`config.mk`:
```
export PLATFORM = ihp-sg13g2
export DESIGN_NAME = toggle_gen
export DESIGN_NICKNAME = d
export VERILOG_FILES = /design/src/rtl/toggle_gen_pkg.sv /design/src/rtl/toggle_gen_ch.sv /design/src/rtl/toggle_gen.sv
export SDC_FILE = /design/constraint.sdc
export NUM_CORES = 1
export LEC_CHECK = 0
export ABC_AREA = 1
export BUFFER_PORTS_ARGS = -buffer_cell sg13g2_buf_2
export CAP_MARGIN = 20
export CORE_UTILIZATION = 26
export CTS_CLUSTER_DIAMETER = 40
export DETAILED_ROUTE_END_ITERATION = 16
export PLACE_DENSITY_LB_ADDON = 0.08
export SLEW_MARGIN = 20
export SYNTH_ARGS = -nofsm -noshare
export SYNTH_HDL_FRONTEND = slang
export SYNTH_SLANG_ARGS = --single-unit
```
`constraint.sdc`:
```
create_clock -name i_clk -period 2.4 [get_ports i_clk]
set_clock_uncertainty 0.15 [all_clocks]
set_input_delay 0.24 -clock i_clk [delete_from_list [all_inputs] [get_ports i_clk]]
set_output_delay 0.24 -clock i_clk [all_outputs]
set_load 0.01 [all_outputs]
```
`src/rtl/toggle_gen_pkg.sv`:
```
// Purpose: shared types and default sizes for the toggle_gen stimulus generator.
// Latency: n/a (types only).
// Backpressure: n/a (types only).
package toggle_gen_pkg;

   localparam int CH_NUM_DEF = 4;
   localparam int CNT_W_DEF  = 16;
   localparam int NUM_W_DEF  = 16;

   // Per-channel FSM state, 2-bit encoded.
   typedef enum logic [1:0] {
      ST_IDLE = 2'd0,
      ST_RUN  = 2'd1,
      ST_TAIL = 2'd2
   } state_t;

   // One channel's configuration at the default widths.
   typedef struct packed {
      logic [CNT_W_DEF-1:0] half;
      logic [NUM_W_DEF-1:0] num;
      logic [CNT_W_DEF-1:0] tail;
      logic                 cont;
   } cfg_t;

endpackage

```
`src/rtl/toggle_gen_ch.sv`:
```
// Purpose: one square-wave channel (burst of N toggles + tail hold, or continuous).
// Latency: start seen in cycle c -> busy in c+1, toggle k visible in c+k*max(H,1).
// Backpressure: none; start while busy is dropped, stop aborts to idle next cycle.
// Ports: i_clk, i_rst (sync, active-high); i_half/i_num/i_tail/i_cont config,
//        latched on accepted start; i_start/i_stop requests;
//        o_out waveform, o_busy (RUN or TAIL), o_done (1-cycle burst completion).
module toggle_gen_ch
   import toggle_gen_pkg::*;
#(
   parameter int   CNT_W      = CNT_W_DEF,
   parameter int   NUM_W      = NUM_W_DEF,
   parameter logic INIT_LEVEL = 1'b1
) (
   input  logic             i_clk,
   input  logic             i_rst,
   input  logic [CNT_W-1:0] i_half,
   input  logic [NUM_W-1:0] i_num,
   input  logic [CNT_W-1:0] i_tail,
   input  logic             i_cont,
   input  logic             i_start,
   input  logic             i_stop,
   output logic             o_out,
   output logic             o_busy,
   output logic             o_done
);

   state_t           r_state;
   logic [CNT_W-1:0] r_half_m1;
   logic [CNT_W-1:0] r_phase;
   logic [CNT_W-1:0] r_tail;
   logic [CNT_W-1:0] r_tail_cnt;
   logic [NUM_W-1:0] r_num;
   logic [NUM_W-1:0] r_tog;
   logic             r_cont;
   logic             r_out;
   logic             r_busy;
   logic             r_done;

   logic [CNT_W-1:0] w_half_m1;
   logic             w_wrap;
   logic [NUM_W-1:0] w_tog_nxt;

   // Store H_eff-1 so a programmed 0 behaves like 1.
   assign w_half_m1 = (i_half == '0) ? '0 : i_half - CNT_W'(1);
   assign w_wrap    = (r_phase == r_half_m1);
   assign w_tog_nxt = r_tog + NUM_W'(1);

   always_ff @(posedge i_clk) begin
      if (i_rst) begin
         r_state    <= ST_IDLE;
         r_half_m1  <= '0;
         r_phase    <= '0;
         r_tail     <= '0;
         r_tail_cnt <= '0;
         r_num      <= '0;
         r_tog      <= '0;
         r_cont     <= 1'b0;
         r_out      <= INIT_LEVEL;
         r_busy     <= 1'b0;
         r_done     <= 1'b0;
      end else begin
         r_done <= 1'b0;
         case (r_state)
            ST_IDLE: begin
               if (i_start && !i_stop) begin
                  r_half_m1  <= w_half_m1;
                  r_num      <= i_num;
                  r_tail     <= i_tail;
                  r_cont     <= i_cont;
                  r_busy     <= 1'b1;
                  r_tail_cnt <= '0;
                  // The start cycle counts as phase 0, so with H_eff=1 the
                  // first toggle already lands at this edge.
                  if (!i_cont && i_num == '0) begin
                     // No toggles: the start cycle is tail cycle 0.
                     r_state    <= ST_TAIL;
                     r_out      <= INIT_LEVEL;
                     r_tog      <= '0;
                     r_phase    <= '0;
                     r_tail_cnt <= CNT_W'(1);
                  end else if (w_half_m1 == '0) begin
                     r_out   <= ~INIT_LEVEL;
                     r_tog   <= NUM_W'(1);
                     r_phase <= '0;
                     r_state <= (!i_cont && i_num == NUM_W'(1)) ? ST_TAIL : ST_RUN;
                  end else begin
                     r_out   <= INIT_LEVEL;
                     r_tog   <= '0;
                     r_phase <= CNT_W'(1);
                     r_state <= ST_RUN;
                  end
               end
            end

            ST_RUN: begin
               if (i_stop) begin
                  r_state <= ST_IDLE;
                  r_busy  <= 1'b0;
                  r_out   <= INIT_LEVEL;
               end else if (w_wrap) begin
                  r_phase <= '0;
                  r_out   <= ~r_out;
                  r_tog   <= w_tog_nxt;
                  // Continuous mode lets r_tog wrap freely.
                  if (!r_cont && w_tog_nxt == r_num) begin
                     r_state    <= ST_TAIL;
                     r_tail_cnt <= '0;
                  end
               end else begin
                  r_phase <= r_phase + CNT_W'(1);
               end
            end

            ST_TAIL: begin
               if (i_stop) begin
                  r_state <= ST_IDLE;
                  r_busy  <= 1'b0;
                  r_out   <= INIT_LEVEL;
               end else if (r_tail_cnt >= r_tail) begin
                  // Final level is kept on o_out after completion.
                  r_state <= ST_IDLE;
                  r_busy  <= 1'b0;
                  r_done  <= 1'b1;
               end else begin
                  r_tail_cnt <= r_tail_cnt + CNT_W'(1);
               end
            end

            default: begin
               r_state <= ST_IDLE;
               r_busy  <= 1'b0;
            end
         endcase
      end
   end

   assign o_out  = r_out;
   assign o_busy = r_busy;
   assign o_done = r_done;

endmodule

```
`src/rtl/toggle_gen.sv`:
```
// Purpose: CH_NUM independent square-wave stimulus channels on packed config buses.
// Latency: per channel, busy from c+1 after start in c; toggle k at c+k*max(H,1).
// Backpressure: none; start while busy ignored, stop aborts without done.
// Ports: i_clk, i_rst (sync, active-high); i_cfg_half/i_cfg_tail (CNT_W per channel),
//        i_cfg_num (NUM_W per channel), i_cfg_cont/i_start/i_stop (1 bit per channel);
//        o_out, o_busy, o_done (1 bit per channel). Channel i uses slice [i*W +: W].
module toggle_gen
   import toggle_gen_pkg::*;
#(
   parameter int   CH_NUM     = CH_NUM_DEF,
   parameter int   CNT_W      = CNT_W_DEF,
   parameter int   NUM_W      = NUM_W_DEF,
   parameter logic INIT_LEVEL = 1'b1
) (
   input  logic                    i_clk,
   input  logic                    i_rst,
   input  logic [CH_NUM*CNT_W-1:0] i_cfg_half,
   input  logic [CH_NUM*NUM_W-1:0] i_cfg_num,
   input  logic [CH_NUM*CNT_W-1:0] i_cfg_tail,
   input  logic [CH_NUM-1:0]       i_cfg_cont,
   input  logic [CH_NUM-1:0]       i_start,
   input  logic [CH_NUM-1:0]       i_stop,
   output logic [CH_NUM-1:0]       o_out,
   output logic [CH_NUM-1:0]       o_busy,
   output logic [CH_NUM-1:0]       o_done
);

   for (genvar i = 0; i < CH_NUM; i++) begin : g_ch
      toggle_gen_ch #(
         .CNT_W      (CNT_W),
         .NUM_W      (NUM_W),
         .INIT_LEVEL (INIT_LEVEL)
      ) u_ch (
         .i_clk   (i_clk),
         .i_rst   (i_rst),
         .i_half  (i_cfg_half[i*CNT_W +: CNT_W]),
         .i_num   (i_cfg_num[i*NUM_W +: NUM_W]),
         .i_tail  (i_cfg_tail[i*CNT_W +: CNT_W]),
         .i_cont  (i_cfg_cont[i]),
         .i_start (i_start[i]),
         .i_stop  (i_stop[i]),
         .o_out   (o_out[i]),
         .o_busy  (o_busy[i]),
         .o_done  (o_done[i])
      );
   end

endmodule

```
==> summary by stage, run 1 <==
Placed design
The port buffer count is 217. Routability-driven placement finished with a final weighted congestion of about 0.50. Summed over all nets, the half-perimeter wirelength after detailed placement is 75,500 microns.

The number of placed instances with taps included is 3,868.

Floorplan
The floorplan step defined a core boundary enclosing between 150,000 and 200,000 sq um. The row count is 107. Once the floorplan was initialized, standard cells occupied 26.4% of the core.

The floorplan step set the die width to around 440 microns. Pin placement for this block handled 218 I/O pins. The height of the chip is 445 microns. The die area is 198,000 sq um.

The tap cell count is 0.

Setup path
The biggest fanout along the worst timing path is 4. Data on the critical path arrives at its endpoint at 2430 ps. The critical path class is register to register.

The start of the worst register-to-register path is g_ch[3].u_ch.r_tog[0]. The endpoint kind of the worst setup timing path is a register. The master of the slowest instance on the critical path is dfrbpq_2.

The stage delay of the slowest cell on the critical path is roughly 190 ps. The worst endpoint required time is 2520 ps. The dominant delay contributor by cell family on the critical path is simple AND/OR/NAND/NOR gates. Walking the worst path, the cells encountered are nand3_1, nor2b_2, nand2_2, nor2b_2, nand3_1, nor2_2, nand2_2, nor2_2, nand3_1, nand2_1, xnor2_1, nand3_1, nor2_2, nand3_1, nand2_2, nand2_2, buf_8, nand2_2, nand2_1, nor2_1. The number of buffers and inverters on the critical path is 1.

The critical path starts at g_ch[3].u_ch.r_tog[0]. The startpoint type of the worst setup path is a register.

Detailed routing
The post-detailed-route wirelength per cell is between 20 and 25 microns. The detailed-routing iteration count for the pre-antenna-repair pass is 4. The vias per cell is 5.03.

For this block, the initial DRC count from the detailed router was about 750. The final layout contains routed wiring with a total length of 98,100 microns. The wire length on Metal2 is 54,000 microns. In this run the remaining antenna-violating nets after routing total 0. The top routing layer in use is Metal5. In the detailed route, the total length drawn on Metal3 is 43,300 microns.

The detailed router placed 22,200 vias in this run. The amount of wire on Metal4 after detailed routing is a little over 700 microns. After detailed routing, the number of remaining DRC violations is 0.

Synthesis
The post-synth design cell area is 43,600 sq um. The share of the synthesized area in compound gates (AO/OA/AOI/OAI) is 14.4%. Synthesis produced around 3,200 cells. The share of synthesized area occupied by flip-flops and latches is 45.8%.

The post-synthesis mux area share is 0%. The dominant combinational cell family by area after synthesis is simple AND/OR/NAND/NOR gates. The count of warnings emitted by yosys is 1. The simple-gate share of the synthesized area is between 20% and 30%. Synthesis inferred approximately 400 register bits.

Of the total synthesized cell area, the portion taken by XOR and XNOR cells is 6.19%. A synthesized cell averages ~14 sq um. The count of unique library cells instantiated by Yosys is 36.

Hold path
The path class of the tightest hold or removal check is primary input to register. In this run the most critical hold path is launched from i_cfg_half[22].

Global routing
The number of antenna violations at the first check in global routing came to 3. The global-route wire length before repair is 152,000 microns. The maximum number of pins on one net before global-route repair is 17. The sum of overflow across all layers after global routing is 0.

The number of global-route vias before repair is around 23,000. The global-route usage over all layers is approximately 6.4%.

Clock tree
The number of buffers created by CTS is 178. Clock-pin slew was measured on the worst setup and hold paths at about 20 ps. The cell sitting at the root of the clock tree is a buf_16.

The number of clock sinks is 408. The H-tree depth is 5. The clock passes through at most 4 buffers. The clock insertion delay at the later pin of the skew report is 400 ps. TritonCTS built the clock tree.

Power
The clock power share is approximately half. Cell internal power was estimated by the tool at 23.0 mW. For this design the total switching power over the nets is 6.14 mW. The worst-case vdd ir drop is 13,800 uV. The fraction of power consumed by sequential logic is between 30% and 40%. The reported leakage power is 6800 nW. The switching power as a share of total power is between 20% and 30%. For this design the ratio of total power to cell area is 466 nW/um^2. The power after layout is around 29 mW. Per report_power, the combinational group accounts for 12.9% of the total.

STA
In this run the tightest slew margin relative to its limit is 83.0%. Setup violations remaining at the end of the flow were counted as 0. The count of final hold-check violations is 0. The share of the cycle needed by the critical path after routing is 96.0%. For the finished layout, the period the worst path requires is 2300 ps. The number of slew-limit violations in the final report is 0. The number of max-fanout violations in the final report was 1.

Setup repair after global routing could not meet its margin everywhere. For the pin with the worst max-slew slack, the measured transition is 426 ps. The fmax is 0.434 GHz.

Layout
The library cell used most frequently in the layout, excluding fill and tap cells, is inv_1. Cells fill 37.9% of the core in the end. In the layout the commonest cells are 433 x inv_1, 408 x tiehi, 401 x dfrbpq_1, 394 x nand2_1, 306 x nor2_1. The antenna diode count is 0. The layout net count is 4,533.

The layout filler cell count is 10,800. Cells with a size suffix above 1 make up 16.3% of the layout. The area growth from synthesis to layout is 43.5%. The number of standard cells in the final layout excluding fillers is roughly 4,400.

Outcome
The run finished, with violations left. The checks that failed: max-fanout violations.

Job
The max-cap violation count is 0.
==> power groups by stage <==
stage	Combinational [mW]	Clock [mW]	Sequential, mW
2_1_floorplan	2.43	0	10.4
3_3_place_gp	3.31	0	10.6
3_5_place_dp	3.29	0	10.6
4_1_cts	3.53	15.1	10.5
5_1_grt	4.27	15.6	10.6
6_report	3.75	14.9	10.5
==> synth_stat cells, drive strengths merged <==
cell	number	area share [%]
nor4	28	0.72
or4	1	0.033
a221oi	5	0.17
and3	8	0.23
a22oi	62	1.5
dfrbpq	408	46
nor2	391	6.9
nand4	30	0.75
xnor2	160	5.3
a21oi	309	6.4
nand3	137	2.8
xor2	26	0.87
inv	412	5.2
tiehi	1	0.017
nand2	459	7.7
o21ai	296	6.2
a21o	2	0.058
buf	201	4.2
nor2b	40	0.86
and2	6	0.12
nor3	135	3.0
nand2b	40	0.86
nand3b	4	0.12
==> layer usage <==
| layer | global-route usage, % | up-vias |
|---|---|---|
| Metal1 | - | 12600 |
| Metal2 | 15.4 | 9430 |
| Metal3 | 10.7 | 130 |
| Metal4 | 0.0126 | 6 |
| Metal5 | 0 | - |
==> timing repair <==
item	CTS	global route
setup buffers	1	67
resized for setup	1	183
endpoints found under the hold margin	203	0
gates cloned	0	0
hold buffers	214	0
endpoints found under the setup margin	14	92
pin swaps	1	106
==> cells by family after synthesis <==
kind of cell,count (synthesis)
simple gates,1279
buf+inv,613
xor+xnor,186
other cells,1
compound gates,674
flops,408
==> per-stage QoR <==
step / setup TNS (ps) / cell area, sq um / hold slack (ps) / setup slack [ps]
floorplan: 0 / 46600 / 116 / 112
global placement: -463 / 49000 / 132 / -78.7
detailed placement: -363 / 49000 / 133 / -50.2
CTS: 0 / 61300 / 5.03 / 7.60
global route: -3220 / 62600 / 21.8 / -120
finish: 0 / 62600 / 86.7 / 96.1
==> cell type report <==
class,instances,area [sq um],share of cell area [%]
clock buffer,190,8380,13.4
clock inverter,73,468,0.748
inverter,412,2280,3.64
multi-input combinational,2139,20000,32.0
sequential,408,20000,31.9
tie,408,2960,4.73
timing repair buffer,780,8480,13.5
==> flip-flops by register name, summed over array words and instances, names as in the netlist <==
signal,count
g_ch.u_ch.r_tog,64
g_ch.u_ch.r_state,8
g_ch.u_ch.r_cont,4
g_ch.u_ch.r_tail,64
g_ch.u_ch.r_tail_cnt,64
g_ch.u_ch.o_busy,4
g_ch.u_ch.r_phase,64
g_ch.u_ch.r_half_m1,64
g_ch.u_ch.o_done,4
g_ch.u_ch.r_num,64
g_ch.u_ch.o_out,4
==> worst min-delay path: stages <==
cell     delay, ps
buf_2           60
nor2_2          30
nand2_2         40
xnor2_1        100
nand2_1         60
a21oi_1         60
==> final timing paths <==
check | to | slack (ps) | cells after the start
setup / recovery | g_ch[3].u_ch.r_tail_cnt[0] | 100 | 20
hold / removal | g_ch[1].u_ch.r_half_m1[8] | 90 | 6
setup reg to reg | g_ch[3].u_ch.r_tail_cnt[0] | 100 | 20
hold reg to reg | g_ch[1].u_ch.r_cont | 130 | 2
Note: power is estimated with default switching activity, not from simulation.
==> run 2, diff against run 1 <==
--- a/config.mk
+++ b/config.mk
@@ -12,6 +12,7 @@
 export CTS_CLUSTER_DIAMETER = 40
 export DETAILED_ROUTE_END_ITERATION = 16
 export PLACE_DENSITY_LB_ADDON = 0.08
+export SKIP_CTS_REPAIR_TIMING = 1
 export SLEW_MARGIN = 20
 export SYNTH_ARGS = -nofsm -noshare
 export SYNTH_HDL_FRONTEND = slang
==> constraint.sdc (replaced) <==
create_clock -name i_clk -period 2.4 [get_ports i_clk]
set_clock_uncertainty 0.15 [all_clocks]
set_input_delay 0.24 -clock i_clk [delete_from_list [all_inputs] [get_ports i_clk]]
set_output_delay 0.24 -clock i_clk [all_outputs]
set_load 0.02 [all_outputs]
==> summary by stage, run 2 (same netlist as run 1, synthesis figures left out) <==
Setup path
The endpoint kind of the worst setup timing path is a register (unchanged). The flop-to-flop setup slack is 90 ps (was 100 ps). The startpoint type of the worst setup path was a register (unchanged). The worst flop-to-flop path endpoint was g_ch[3].u_ch.r_tail_cnt[0] (unchanged). The critical path class was register to register (unchanged). The biggest fanout along the worst timing path was 4 (unchanged). The count of cells along the worst register-to-register path is 20 (unchanged). The worst endpoint required time is 2520 ps (about the same). The start of the worst register-to-register path is g_ch[3].u_ch.r_tog[0] (unchanged). The arrival time of the worst setup path is 2430 ps (about the same).

Layout
The antenna diode count is 0 (unchanged). The area growth from synthesis to layout is 42.3% (was 43.5%). Commonest cells after routing, fill and taps aside: 434 x inv_1, 408 x tiehi, 401 x dfrbpq_1, 399 x nand2_1, 320 x nor2_1 (was 433 x inv_1, 408 x tiehi, 401 x dfrbpq_1, 394 x nand2_1, 306 x nor2_1). The layout net count came to 4,496 (was 4,533).

The share of layout cells above drive strength 1 was 15.8% (was 16.3%). The most common library cell in the layout ignoring fill and taps was inv_1 (unchanged). The combined flip-flop and latch cell area is 20,000 sq um (unchanged). The layout filler cell count is 10,800 (about the same). The area of the multi-input gates is 19,900 sq um (was 20,000 sq um). The final core area utilization came to 37.5% (was 37.9%).

Placed design
The last weighted congestion value of the routability-driven placer is 0.499 (unchanged). The port buffer count is 217 (unchanged). The total half-perimeter wirelength after legalization and detailed placement is 75,500 microns (unchanged).

Outcome
Outcome: finished, violations left (unchanged). Failing checks: max-fanout violations (unchanged).

STA
The clock period minus final worst setup slack is 2310 ps (was 2300 ps). The number of max-fanout violations in the final report is 1 (unchanged). The accumulated negative setup slack was 0 ps (unchanged). The share of the cycle needed by the critical path after routing is 96.2% (was 96.0%).

The final setup violation count is 0 (unchanged). The number of slew-limit violations in the final report is 0 (unchanged). The fmax came to 0.433 GHz (was 0.434 GHz). The transition time of the tightest slew-check pin is 418 ps (was 426 ps).

The count of final hold-check violations was 0 (unchanged). Unrepaired setup endpoints after global routing: true (unchanged). The relative max-transition margin is 83.3% (was 83.0%).

Power
The switching power as a share of total power came to 21.1% (about the same). The clock power share is 51.2% (about the same). The cell internal power dissipation came to 23.0 mW (about the same). The fraction of power consumed by sequential logic was 36.0% (about the same). The combinational fraction of design power came to 12.8% (was 12.9%). The total net switching power is 6.15 mW (was 6.14 mW).

The cell area power density was 470 nW/um^2 (was 466 nW/um^2). The reported leakage power came to 6830 nW (was 6800 nW). The worst-case vdd ir drop was 13,800 uV (about the same).

Detailed routing
The remaining design rule violation count is 0 (unchanged). The wire length after detailed routing is 97,400 microns (was 98,100 microns). The number of design-rule violations left by the first detailed-router iteration is 728 (was 753). The total number of vias is 22,000 (was 22,200). The vias per cell came to 5.04 (was 5.03). The number of routed nets with antenna violations is 0 (unchanged). The detailed-routing iteration count for the pre-antenna-repair pass came to 4 (unchanged). The post-detailed-route wirelength per cell is 22.3 microns (was 22.2 microns).

Floorplan
The height of the chip is 445 microns (unchanged). The initial core utilization was 26.4% (unchanged). The number of top-level pins is 218 (unchanged). The tap cell count is 0 (unchanged).

The die area is 198,000 sq um (unchanged). The horizontal die dimension is 445 microns (unchanged). The row count came to 107 (unchanged). The placeable core region was 165,000 sq um (unchanged).

Global routing
The sum of overflow across all layers after global routing is 0 (unchanged). The maximum number of pins on one net before global-route repair was 17 (unchanged). The global-route wire length before repair was 147,000 microns (was 152,000 microns). The number of antenna violations at the first check in global routing is 3 (unchanged).

The number of global-route vias before repair is 22,400 (was 23,200). The global-route usage over all layers is 6.24% (was 6.43%).

Hold path
The worst hold path startpoint is i_cfg_half[10] (was i_cfg_half[22]). The endpoint with the worst hold slack is g_ch[0].u_ch.r_half_m1[10] (was g_ch[1].u_ch.r_half_m1[8]). The class of the worst hold path is primary input to register (unchanged). The cell depth of the worst hold path is 5 (was 6).

Clock tree
The number of clock sinks came to 408 (unchanged). The number of buffers created by CTS came to 178 (unchanged). The H-tree depth is 5 (unchanged).

The root buffer selected by CTS was buf_16 (unchanged). The clock insertion delay at the later pin of the skew report is 400 ps (about the same). The clock slew seen by the registers of the worst setup and hold paths was 20 ps (about the same). The TritonCTS clock tree is built (unchanged).

The maximum buffer depth of the clock tree came to 4 (unchanged).

Job
The max-cap violation count came to 0 (unchanged).
## run 2: cell types whose count changed in the layout (fill, tap and decap cells not counted), moves of 4 or more
cell,change
buf_1,-16
dlygate4sd3_1,-15
nor2_1,+14
nor2_2,-14
nand2_1,+5
nand2_2,-5
buf_2,-4
## run 2: through the flow
| stage | power [mW] | hold slack [ps] | instances | worst slack (ps) | cell area (sq um) |
|---|---|---|---|---|---|
| final | 29.1 | 38.4 | 4373 | 91.5 | 62100 |
| after global routing | 30.4 | 7.14 | 4373 | -120 | 62100 |
| after CTS | 29.0 | -237 | 4131 | -47.8 | 57800 |
| after detailed placement | 13.9 | 133 | 3868 | -50.2 | 49000 |
| after global placement | 13.9 | 132 | 3868 | -78.7 | 49000 |
| after floorplan | 12.9 | 116 | 3568 | 112 | 46600 |
## run 2: worst max path at each step
stage / to / from / slack (ps)
6_report: g_ch[3].u_ch.r_tail_cnt[0] / g_ch[3].u_ch.r_tog[0] / 90
5_1_grt: g_ch[0].u_ch.r_tail_cnt[8] / g_ch[0].u_ch.r_tog[2] / -120
4_1_cts: g_ch[2].u_ch.r_tail_cnt[4] / g_ch[2].u_ch.r_tog[1] / -50
3_5_place_dp: g_ch[3].u_ch.o_out / i_cfg_half[48] / -50
3_3_place_gp: g_ch[2].u_ch.r_tail_cnt[4] / g_ch[2].u_ch.r_tog[1] / -80
2_1_floorplan: g_ch[3].u_ch.r_tail_cnt[8] / g_ch[3].u_ch.r_tog[0] / 110
## run 2: final cells by class
type                       instances  share of cell area (%)
inverter                         412                    3.67
clock buffer                     190                    13.5
tie                              408                    4.77
multi-input combinational       2139                    32.1
sequential                       408                    32.2
clock inverter                    73                   0.754
timing repair buffer             743                    12.9
## run 2: layer usage
layer	GRT usage (%)	wire, microns	vias to the layer above	part of all wire, %
Metal5	0	28	-	0.029
Metal4	0	655	4	0.67
Metal2	14.6	53500	9358	55
Metal1	-	-	12500	-
Metal3	10.7	43300	130	44
## run 2: worst max-delay path: stages, from the launching register on
cell      delay (ps)
dfrbpq_2         190
nand3_1          110
nor2b_2           80
nand2_2           70
nor2b_2           60
nand3_1          110
nor2_2           100
nand2_2           70
nor2_2            90
nand3_1          180
nand2_1          110
xnor2_1          100
nand3_1          100
nor2_2           100
nand3_1          110
nand2_2           90
nand2_2          120
buf_8            120
nand2_2           30
nand2_1           40
nor2_1            50
## run 2: power groups by stage
stage          sequential (mW)  clock (mW)  combinational, mW
2_1_floorplan             10.4           0               2.44
3_3_place_gp              10.6           0               3.32
3_5_place_dp              10.6           0               3.30
4_1_cts                   10.5        15.1               3.32
5_1_grt                   10.6        15.6               4.25
6_report                  10.5        14.9               3.73
==> run 3, diff against run 2 <==
==> constraint.sdc (replaced) <==
create_clock -name i_clk -period 2.6 [get_ports i_clk]
set_clock_uncertainty 0.15 [all_clocks]
set_input_delay 0.26 -clock i_clk [delete_from_list [all_inputs] [get_ports i_clk]]
set_output_delay 0.26 -clock i_clk [all_outputs]
set_load 0.02 [all_outputs]
==> summary by stage, run 3 (same netlist as run 1, synthesis figures left out) <==
Outcome
Outcome: finished, violations left (unchanged). Failing checks: max-fanout violations (unchanged).

Placed design
The last weighted congestion value of the routability-driven placer is 0.500 (was 0.499). The number of placed instances with taps included is 3,801 (was 3,868). The worst slack at placement is -51.6 ps (was -50.2 ps). The total half-perimeter wirelength after legalization and detailed placement is 74,000 microns (was 75,500 microns). The port buffer count is 217 (unchanged). The placed instance area was 48,400 sq um (was 49,000 sq um).

Clock tree
The TritonCTS clock tree is built (unchanged). The clock slew seen by the registers of the worst setup and hold paths came to 20 ps (about the same). The clock insertion delay at the later pin of the skew report was 410 ps (was 400 ps).

The number of buffers created by CTS was 180 (was 178). The maximum buffer depth of the clock tree came to 4 (unchanged). The number of clock sinks was 408 (unchanged). The H-tree depth was 5 (unchanged).

The root buffer selected by CTS is buf_16 (unchanged).

Global routing
The most congested layer reported by global routing is Metal2 (unchanged). The number of antenna violations at the first check in global routing came to 3 (unchanged). The maximum number of pins on one net before global-route repair came to 17 (unchanged). The global-route wire length before repair came to 146,000 microns (was 147,000 microns).

The sum of overflow across all layers after global routing is 0 (unchanged). The global-route usage over all layers is 6.21% (was 6.24%). The Metal4 demand-to-capacity share in global routing is 0% (unchanged). The Metal2 global-route usage is 14.6% (about the same). The global-route Metal3 utilization was 10.5% (was 10.7%). The number of global-route vias before repair is 22,600 (was 22,400).

Setup path
The worst endpoint required time is 2730 ps (was 2520 ps). The startpoint type of the worst setup path is a primary input (was register). The endpoint kind of the worst setup timing path is a register (unchanged).

The arrival time of the worst setup path is 2550 ps (was 2430 ps). The master of the slowest instance on the critical path was dlygate4sd3_1 (was dfrbpq_2). The critical path class was primary input to register (was register to register). Cells along the critical path: dlygate4sd3_1, buf_2, nor2_1, nand2_1, inv_1, nor2_1, nor3_1, nand2_1, inv_1, nand2_1, nor2_1, nand2_1, nor2b_1, nand2_1, nor2_1, nand3_1, xor2_1, nor2_1 (was nand3_1, nor2b_2, nand2_2, nor2b_2, nand3_1, nor2_2, nand2_2, nor2_2, nand3_1, nand2_1, xnor2_1, nand3_1, nor2_2, nand3_1, nand2_2, nand2_2, buf_8, nand2_2, nand2_1, nor2_1).

The stage delay of the slowest cell on the critical path is 360 ps (was 190 ps). The biggest fanout along the worst timing path is 6 (was 4).

Floorplan
The tap cell count was 0 (unchanged). The row count is 107 (unchanged). The initial core utilization was 26.4% (unchanged). The number of top-level pins is 218 (unchanged). The placeable core region is 165,000 sq um (unchanged). The horizontal die dimension is 445 microns (unchanged). The height of the chip is 445 microns (unchanged). The die area is 198,000 sq um (unchanged).

STA
The fmax is slightly above 0.4 GHz. The number of slew-limit violations in the final report is 0 (unchanged). The relative max-transition margin is 81.1% (was 83.3%). The accumulated negative setup slack came to 0 ps (unchanged).

The transition time of the tightest slew-check pin is 474 ps (was 418 ps). The setup slack after layout came to 179 ps (was 91.5 ps). In the finished design, the share of the clock period the worst path needs comes to 93.1%. The count of final hold-check violations is 0 (unchanged). The final setup violation count is 0 (unchanged). The clock period minus final worst setup slack is ~2400 ps.

The number of max-fanout violations in the final report is 1 (unchanged). The final-layout worst hold slack is 38.3 ps (was 38.4 ps).

Detailed routing
The detailed-routing iteration count for the pre-antenna-repair pass is 4 (unchanged). The remaining design rule violation count is 0 (unchanged). The number of routed nets with antenna violations is 0 (unchanged). The post-detailed-route wirelength per cell was 22.2 microns (was 22.3 microns).

The total number of vias came to 21,800 (was 22,000). The vias per cell is 5.08 (was 5.04). The wire length after detailed routing came to 95,400 microns (was 97,400 microns). The number of design-rule violations left by the first detailed-router iteration is 735 (was 728).

Layout
The final core area utilization is 36.9% (was 37.5%). The antenna diode count is 0 (unchanged). The share of layout cells above drive strength 1 is 13.9% (was 15.8%). The area growth from synthesis to layout is 39.8% (was 42.3%). The layout filler cell count was 10,800 (about the same). The number of standard cells in the final layout excluding fillers came to 4,289 (was 4,373). The most common library cell in the layout ignoring fill and taps is nand2_1 (was inv_1).

The combined flip-flop and latch cell area is 20,000 sq um (about the same). The final cell area excluding filler cells is 61,000 sq um (was 62,100 sq um). The layout net count is 4,409 (was 4,496). The area of the multi-input gates is 19,600 sq um (was 19,900 sq um). Commonest cells after routing, fill and taps aside: 440 x nand2_1, 436 x inv_1, 408 x tiehi, 405 x dfrbpq_1, 340 x nor2_1 (was 434 x inv_1, 408 x tiehi, 401 x dfrbpq_1, 399 x nand2_1, 320 x nor2_1).

Power
The cell area power density is 442 nW/um^2 (was 470 nW/um^2). The reported leakage power was 6890 nW (was 6830 nW). The power after layout is 26.9 mW (was 29.1 mW). The worst-case vdd ir drop is 9710 uV (was 13,800 uV).

Job
The max-cap violation count came to 0 (unchanged).

Hold path
The class of the worst hold path is primary input to register (unchanged).
## run 3: cell count changes in the layout (fill, tap and decap cells not counted), sizes merged
cell         before  now
buf             736  654
dlygate4sd3     197  195
## run 3: final timing paths
check | slack, ps | to | cells after the start | start
max | 180 | g_ch[1].u_ch.r_phase[15] | 18 | i_stop[1]
min reg2reg | 130 | g_ch[1].u_ch.r_tail[0] | 2 | g_ch[1].u_ch.r_tail[0]
min | 40 | g_ch[2].u_ch.r_half_m1[2] | 5 | i_cfg_half[34]
max reg2reg | 200 | g_ch[3].u_ch.r_tail_cnt[14] | 20 | g_ch[3].u_ch.r_tog[1]
## run 3: power by group
part | switching, mW | internal, mW
sequential | 0.291 | 9.39
clock | 3.46 | 10.6
combinational | 1.90 | 1.24
## run 3: metal layers
metal	up-vias	share of wire (%)	routed length, microns
Metal3	118	44	42200
Metal4	4	0.88	837
Metal2	9304	55	52300
Metal5	-	0.038	36
Metal1	12400	-	-
## run 3: area by class of cell
type                            instances  share of cell area, %
Clock buffer                          195                   14.1
Clock inverter                         73                  0.774
Inverter                              412                   3.73
Multi-Input combinational cell       2139                   32.1
Sequential cell                       408                   32.8
Tie cell                              408                   4.86
Timing Repair Buffer                  654                   11.7
## run 3: worst max-delay path: cells and delay by family
family	cells	cell delay, ps
buffers and inverters	4	620
AND/OR/NAND/NOR	13	1550
XOR/XNOR	1	120
